==> src/rtl/custom_timings.sv <==
// Frame geometry and shared types for the super-high-resolution VRAM writer.
// Frame size in 32-bit words drives the write-address wrap point.
package custom_timings;

    typedef struct packed {
        logic [16:0] addr;
        logic [23:0] rgb;
    } shr_wr_entry_t;

    typedef enum logic [1:0] {
        PH_R = 2'd0,
        PH_G = 2'd1,
        PH_B = 2'd2
    } shr_data_phase_t;

    function automatic logic [16:0] PIXEL_WIDTH();
        return 17'd512;
    endfunction

    function automatic logic [16:0] PIXEL_HEIGHT(input logic pal_mode);
        return pal_mode ? 17'd576 : 17'd480;
    endfunction

    // One word holds a 4x4 pixel super-pixel, hence the divide by 4 on each axis.
    function automatic logic [16:0] SHR_FRAME_WORDS(input logic pal_mode);
        return (PIXEL_WIDTH() >> 2) * (PIXEL_HEIGHT(pal_mode) >> 2);
    endfunction

endpackage

==> src/rtl/vdp_shr_write_fifo.sv <==
// Small power-of-two FIFO of pending VRAM writes with a combinational head.
// A push is accepted when full only if a pop happens in the same cycle.
module vdp_shr_write_fifo
    import custom_timings::*;
#(
    parameter int DEPTH = 4
) (
    input  logic        clk,
    input  logic        i_srst,
    input  logic        i_flush,
    input  logic        i_push,
    input  logic [40:0] i_push_data,
    input  logic        i_pop,
    output logic        o_full,
    output logic        o_empty,
    output logic [40:0] o_head
);
    localparam int PTR_W = $clog2(DEPTH);
    localparam logic [PTR_W:0] FULL_COUNT = DEPTH[PTR_W:0];

    shr_wr_entry_t      r_mem [DEPTH];
    logic [PTR_W-1:0]   r_rd_ptr;
    logic [PTR_W-1:0]   r_wr_ptr;
    logic [PTR_W:0]     r_count;
    logic               w_pop;
    logic               w_push;

    assign o_empty = (r_count == '0);
    assign o_full  = (r_count == FULL_COUNT);
    assign w_pop   = i_pop & ~o_empty;
    assign w_push  = i_push & (~o_full | w_pop);
    assign o_head  = r_mem[r_rd_ptr];

    always_ff @(posedge clk) begin
        if (w_push) begin
            r_mem[r_wr_ptr] <= i_push_data;
        end
    end

    always_ff @(posedge clk) begin
        if (i_srst || i_flush) begin
            r_rd_ptr <= '0;
            r_wr_ptr <= '0;
            r_count  <= '0;
        end else begin
            if (w_push) r_wr_ptr <= r_wr_ptr + 1'b1;
            if (w_pop)  r_rd_ptr <= r_rd_ptr + 1'b1;
            case ({w_push, w_pop})
                2'b10:   r_count <= r_count + 1'b1;
                2'b01:   r_count <= r_count - 1'b1;
                default: r_count <= r_count;
            endcase
        end
    end
endmodule

==> src/rtl/vdp_super_high_res_writer.sv <==
// Host byte-port to VRAM write path for super-high-res mode: assembles R,G,B into words.
// Optional sticky drop flag enabled by SUPER_HIGH_RES_WRITER_OVERFLOW_EN.
module vdp_super_high_res_writer
    import custom_timings::*;
#(
    parameter int FIFO_DEPTH = 4
) (
    input  logic        clk,
    input  logic        reset,
    input  logic        super_high_res,
    input  logic        pal_mode,
    input  logic        cpu_wr,
    input  logic        cpu_port,
    input  logic [7:0]  cpu_data,
    output logic        busy,
    output logic        vram_wr_req,
    output logic [16:0] vram_wr_addr,
    output logic [31:0] vram_wr_data,
`ifdef SUPER_HIGH_RES_WRITER_OVERFLOW_EN
    output logic        overflow,
`endif
    input  logic        vram_wr_ack
);
    shr_data_phase_t r_data_phase;
    shr_data_phase_t w_data_phase_next;
    logic [1:0]      r_addr_phase;
    logic [16:0]     r_wr_addr;
    logic [7:0]      r_red;
    logic [7:0]      r_green;

    logic            w_addr_wr;
    logic            w_data_wr;
    logic            w_push;
    logic            w_load_r;
    logic            w_load_g;
    logic            w_full;
    logic            w_empty;
    logic [16:0]     w_addr_inc;
    logic [16:0]     w_addr_next;
    shr_wr_entry_t   w_push_entry;
    shr_wr_entry_t   w_head_entry;

    assign w_addr_wr = super_high_res & cpu_wr & cpu_port;
    assign w_data_wr = super_high_res & cpu_wr & ~cpu_port;

    always_ff @(posedge clk) begin
        if (reset) r_data_phase <= PH_R;
        else       r_data_phase <= w_data_phase_next;
    end

    always_comb begin
        w_data_phase_next = r_data_phase;
        if (!super_high_res || w_addr_wr) begin
            w_data_phase_next = PH_R;
        end else if (w_data_wr) begin
            case (r_data_phase)
                PH_R:    w_data_phase_next = PH_G;
                PH_G:    w_data_phase_next = PH_B;
                default: w_data_phase_next = PH_R;
            endcase
        end
    end

    always_comb begin
        w_load_r = 1'b0;
        w_load_g = 1'b0;
        w_push   = 1'b0;
        if (w_data_wr) begin
            case (r_data_phase)
                PH_R:    w_load_r = 1'b1;
                PH_G:    w_load_g = 1'b1;
                default: w_push   = 1'b1;
            endcase
        end
    end

    // Wrap exactly at the end of the current frame, not at the 17-bit boundary.
    assign w_addr_inc  = r_wr_addr + 17'd2;
    assign w_addr_next = (w_addr_inc == (SHR_FRAME_WORDS(pal_mode) << 1)) ? '0 : w_addr_inc;

    always_ff @(posedge clk) begin
        if (reset || !super_high_res) begin
            r_addr_phase <= 2'd0;
        end else if (w_addr_wr) begin
            r_addr_phase <= (r_addr_phase == 2'd2) ? 2'd0 : r_addr_phase + 2'd1;
        end
    end

    always_ff @(posedge clk) begin
        if (reset) begin
            r_wr_addr <= '0;
            r_red     <= '0;
            r_green   <= '0;
        end else begin
            if (w_load_r) r_red   <= cpu_data;
            if (w_load_g) r_green <= cpu_data;
            if (w_addr_wr) begin
                case (r_addr_phase)
                    2'd0:    r_wr_addr[7:0]  <= cpu_data;
                    2'd1:    r_wr_addr[15:8] <= cpu_data;
                    default: r_wr_addr[16]   <= cpu_data[0];
                endcase
            end else if (w_push) begin
                r_wr_addr <= w_addr_next;
            end
        end
    end

    assign w_push_entry = '{addr: r_wr_addr, rgb: {r_red, r_green, cpu_data}};

    vdp_shr_write_fifo #(
        .DEPTH (FIFO_DEPTH)
    ) u_fifo (
        .clk         (clk),
        .i_srst      (reset),
        .i_flush     (~super_high_res),
        .i_push      (w_push),
        .i_push_data (w_push_entry),
        .i_pop       (vram_wr_ack),
        .o_full      (w_full),
        .o_empty     (w_empty),
        .o_head      (w_head_entry)
    );

    // Outputs read as zero when nothing is pending so reset leaves a clean bus.
    assign busy         = w_full;
    assign vram_wr_req  = ~w_empty;
    assign vram_wr_addr = w_empty ? '0 : w_head_entry.addr;
    assign vram_wr_data = w_empty ? '0 : {8'h00, w_head_entry.rgb};

`ifdef SUPER_HIGH_RES_WRITER_OVERFLOW_EN
    logic r_overflow;

    always_ff @(posedge clk) begin
        if (reset) begin
            r_overflow <= 1'b0;
        end else if (w_addr_wr) begin
            r_overflow <= 1'b0;
        end else if (w_push && w_full && !(vram_wr_ack && !w_empty)) begin
            r_overflow <= 1'b1;
        end
    end

    assign overflow = r_overflow;
`endif
endmodule

==> config.mk <==
export PLATFORM = ihp-sg13g2
export DESIGN_NAME = vdp_super_high_res_writer
export DESIGN_NICKNAME = d
export VERILOG_FILES = /design/src/rtl/custom_timings.sv /design/src/rtl/vdp_shr_write_fifo.sv /design/src/rtl/vdp_super_high_res_writer.sv
export SDC_FILE = /design/constraint.sdc
export NUM_CORES = 1
export LEC_CHECK = 0
export BUFFER_PORTS_ARGS = -buffer_cell sg13g2_buf_4
export CORE_MARGIN = 20
export CORE_UTILIZATION = 40
export CTS_BUF_LIST = sg13g2_buf_8 sg13g2_buf_16
export DETAILED_ROUTE_END_ITERATION = 12
export RECOVER_POWER = 50
export SLEW_MARGIN = 10
export SYNTH_ARGS = -nofsm -noshare
export SYNTH_HDL_FRONTEND = slang
export SYNTH_SLANG_ARGS = --single-unit
==> constraint.sdc <==
create_clock -name clk -period 2 [get_ports clk]
set_clock_uncertainty 0.1 [all_clocks]
set_input_delay 0.4 -clock clk [delete_from_list [all_inputs] [get_ports clk]]
set_output_delay 0.4 -clock clk [all_outputs]
set_load 0.03 [all_outputs]
==> run_results.csv <==
group,metric,value,unit
sta,slew-limit-headroom,85.1,%
sta,rsz0062_at_grt,"false",
floorplan,die_x,257,um
floorplan,taps,0,
clocking,root_buffer,"buf_8",
placed_design,placed_cell_area,0.0208,mm^2
sta,finalWorstSetupSlack,0.174,ns
setup_path,required,1.50,ns
clocking,postCtsSetupRepairBufs,0,
min_path,hp-class,"primary input to flop",
setup_path,crit_cells,5,
setup_path,crit-reg2reg-capture,"u_fifo.r_mem[1][13]",
setup_path,r2r-start,"r_data_phase[1]",
final_layout,design_area,0.0221,mm^2
floorplan,core-area,0.0459,mm^2
grt,grt_pass1_wl,47.8,mm
clocking,cts_buffers,32,
synth,ys_ff_latch,210,
sta,fanout_violations,0,
setup_path,path_cells,"buf_8, buf_4, mux4_1, and2_1, buf_4",
sta,period_minus_slack,1.83,ns
grt,grtUsageTotal,6.25,%
placed_design,hpwl,23.2,mm
final_layout,seq_area,0.0103,mm^2
floorplan,num_rows,56,
setup_path,crit_path_end,"vram_wr_data[10]",
grt,antenna_found_initial,0,
final_layout,diodes,0,
placed_design,pre_cts_slack,0.167,ns
synth,yosysSeqAreaShare,54.4,%
clocking,cts-resized-gates,0,
sta,finalCritPeriodShare,91.3,%
clocking,cts_tree,"done",
grt,grt_max_degree,9,
job,drv_cap,0,
power_and_ir_drop,p_leak,1.63,uW
route,wirelength,30.9,mm
clocking,holdBufCountCts,0,
final_layout,multi_input_area,0.00721,mm^2
final_layout,nFillCells,2525,
sta,fmaxAchievable,0.548,GHz
route,viasPerCell,5.68,
synth,syn_inst,797,
floorplan,start_util,41.2,%
placed_design,io_buffers,57,
synth,yosysWarnings,1,
synth,syn_avg_cell_area,23.7,um^2
setup_path,crit_arrival,1.33,ns
sta,hold_viol,0,
power_and_ir_drop,finalPower,9360,uW
sta,holdWs,0.211,ns
clocking,path_clk_slew,0.03,ns
route,first_pass_iters,4,
power_and_ir_drop,peakVddDrop,13300,uV
synth,ys_types,38,
floorplan,die_h,257,um
sta,fin_setup_tns,0,ns
final_layout,area_growth,16.9,%
route,postRouteAntennaNets,0,
setup_path,rr_worst_depth,8,
power_and_ir_drop,power_density,424,mW/mm^2
route,vias,6194,
grt,overflow,0,
outcome,status,"complete, no violations",
setup_path,cp_slowest_stage_delay,0.26,ns
setup_path,crit_type,"flop to output pin",
setup_path,cpMostUsedCell,"buf_4",
setup_path,r2r_slack,0.23,ns
synth,mappedNetlistArea,0.0189,mm^2
route,route.detailed.drc,0,
setup_path,slowest_stage,"dfrbpq_2",
clocking,clock_latency,0.30,ns
sta,finalMaxSlewViolations,0,
clocking,clockBufferDepth,3,
clocking,clock_sinks,210,
route,drtIter0Drc,238,
setup_path,worst_setup_path_end_kind,"output pin",
floorplan,pin_count,66,
clocking,htreeDepth,2,
setup_path,cp_top_family,"buffers and inverters",
sta,setup_viol,0,
sta,tightest_slew,0.375,ns
setup_path,cp_max_fo,8,
placed_design,place_congestion,0.481,
grt,grt_pass1_vias,6796,
floorplan,die_area,0.0662,mm^2
synth,ys.flop_type,"dfrbpq_1",
final_layout,drive_gt1_share,10.4,%
setup_path,path_buf_inv,3,
final_layout,nNetsFinal,1106,
setup_path,start_kind,"flop",
route,routedWlPerCell,28.3,um
-- Yosys cell counts, types with 7 or more instances --
library cell  instances  area (um^2)
nor2_1               26          189
nand2_1              40          290
mux4_1               41         1560
inv_1                 8         43.5
nor3_1               14          127
nor2b_1              13          118
a22oi_1               8         86.8
buf_2                 7         63.5
and2_1               48          435
buf_1                56          406
a21oi_1              26          236
buf_8                18          425
dfrbpq_1            210        10300
nand3_1              11         99.8
nand2b_1             11         99.8
buf_16                8          363
mux2_1              176         3190
o21ai_1              27          245
-- layout by cell type, fill, tap and decap left out, types with 12 or more instances in the layout --
master / n
a21oi_1: 26
and2_1: 49
buf_1: 62
buf_16: 29
buf_2: 13
buf_4: 56
dfrbpq_1: 209
mux2_1: 176
mux4_1: 41
nand2_1: 40
nand2b_1: 12
nor2_1: 27
nor2b_1: 17
nor3_1: 14
o21ai_1: 27
tiehi: 210
-- logic make-up after synthesis --
kind of cell,after synthesis,share of synthesized area (%)
xor gates and xnor gates,7,0.538
other,2,0.0768
AOI/OAI and AO/OA,69,3.57
DFF,210,54.4
muxes,217,25.2
buffers and inverters,101,7.19
and+or+nand+nor,191,9.02
-- through the flow --
stage,instances,util [%]
floorplan,1013,-
global placement,1057,45.2
detailed placement,1057,45.2
CTS,1091,48.3
global route,1091,48.1
finish,1091,48.1
-- flip-flops by register name, summed over array words and instances (netlist names), named ones only --
name,count
u_fifo.r_count,3
r_wr_addr,17
r_addr_phase,2
u_fifo.r_mem,164
r_data_phase,2
u_fifo.r_rd_ptr,2
r_green,8
u_fifo.r_wr_ptr,2
r_red,8
-- where the power goes --
group	switching, uW	internal (uW)
Combinational	116	38.2
Clock	1200	2280
Sequential	11.5	5710
-- worst min path at each step --
stage | start | slack (ns) | cells past startpoint | to
2_1_floorplan | r_addr_phase[1] | 0.19 | 2 | r_addr_phase[1]
3_3_place_gp | u_fifo.r_mem[2][8] | 0.21 | 1 | u_fifo.r_mem[2][8]
3_5_place_dp | u_fifo.r_mem[0][29] | 0.21 | 1 | u_fifo.r_mem[0][29]
4_1_cts | cpu_data[1] | 0.19 | 2 | u_fifo.r_mem[3][1]
5_1_grt | cpu_data[0] | 0.18 | 2 | u_fifo.r_mem[2][0]
6_report | cpu_data[1] | 0.21 | 2 | u_fifo.r_mem[3][1]
-- worst register-to-register path, stage by stage, from the launching register on --
cell      delay, ns
dfrbpq_1       0.23
nand2_1        0.11
nor2_1         0.09
nor2b_1        0.17
and2_1         0.15
nor2b_1        0.17
buf_1          0.22
buf_1          0.21
mux2_1         0.20
-- layer usage --
layer,up-vias,global-route usage (%),routed length [um],part of all wire [%]
Metal1,3392,-,-,-
Metal2,2758,14.3,15800,51
Metal3,44,11.0,15000,48
Metal4,0,0,189,0.61
Metal5,-,0,0,0
-- cell type report --
class | instances | share of cell area (%)
timing repair buffer | 137 | 6.89
tie | 218 | 7.16
inverter | 8 | 0.197
sequential | 210 | 46.6
multi-input combinational | 484 | 32.7
clock buffer | 34 | 6.49
No activity file was read; power rests on OpenSTA's default activity.
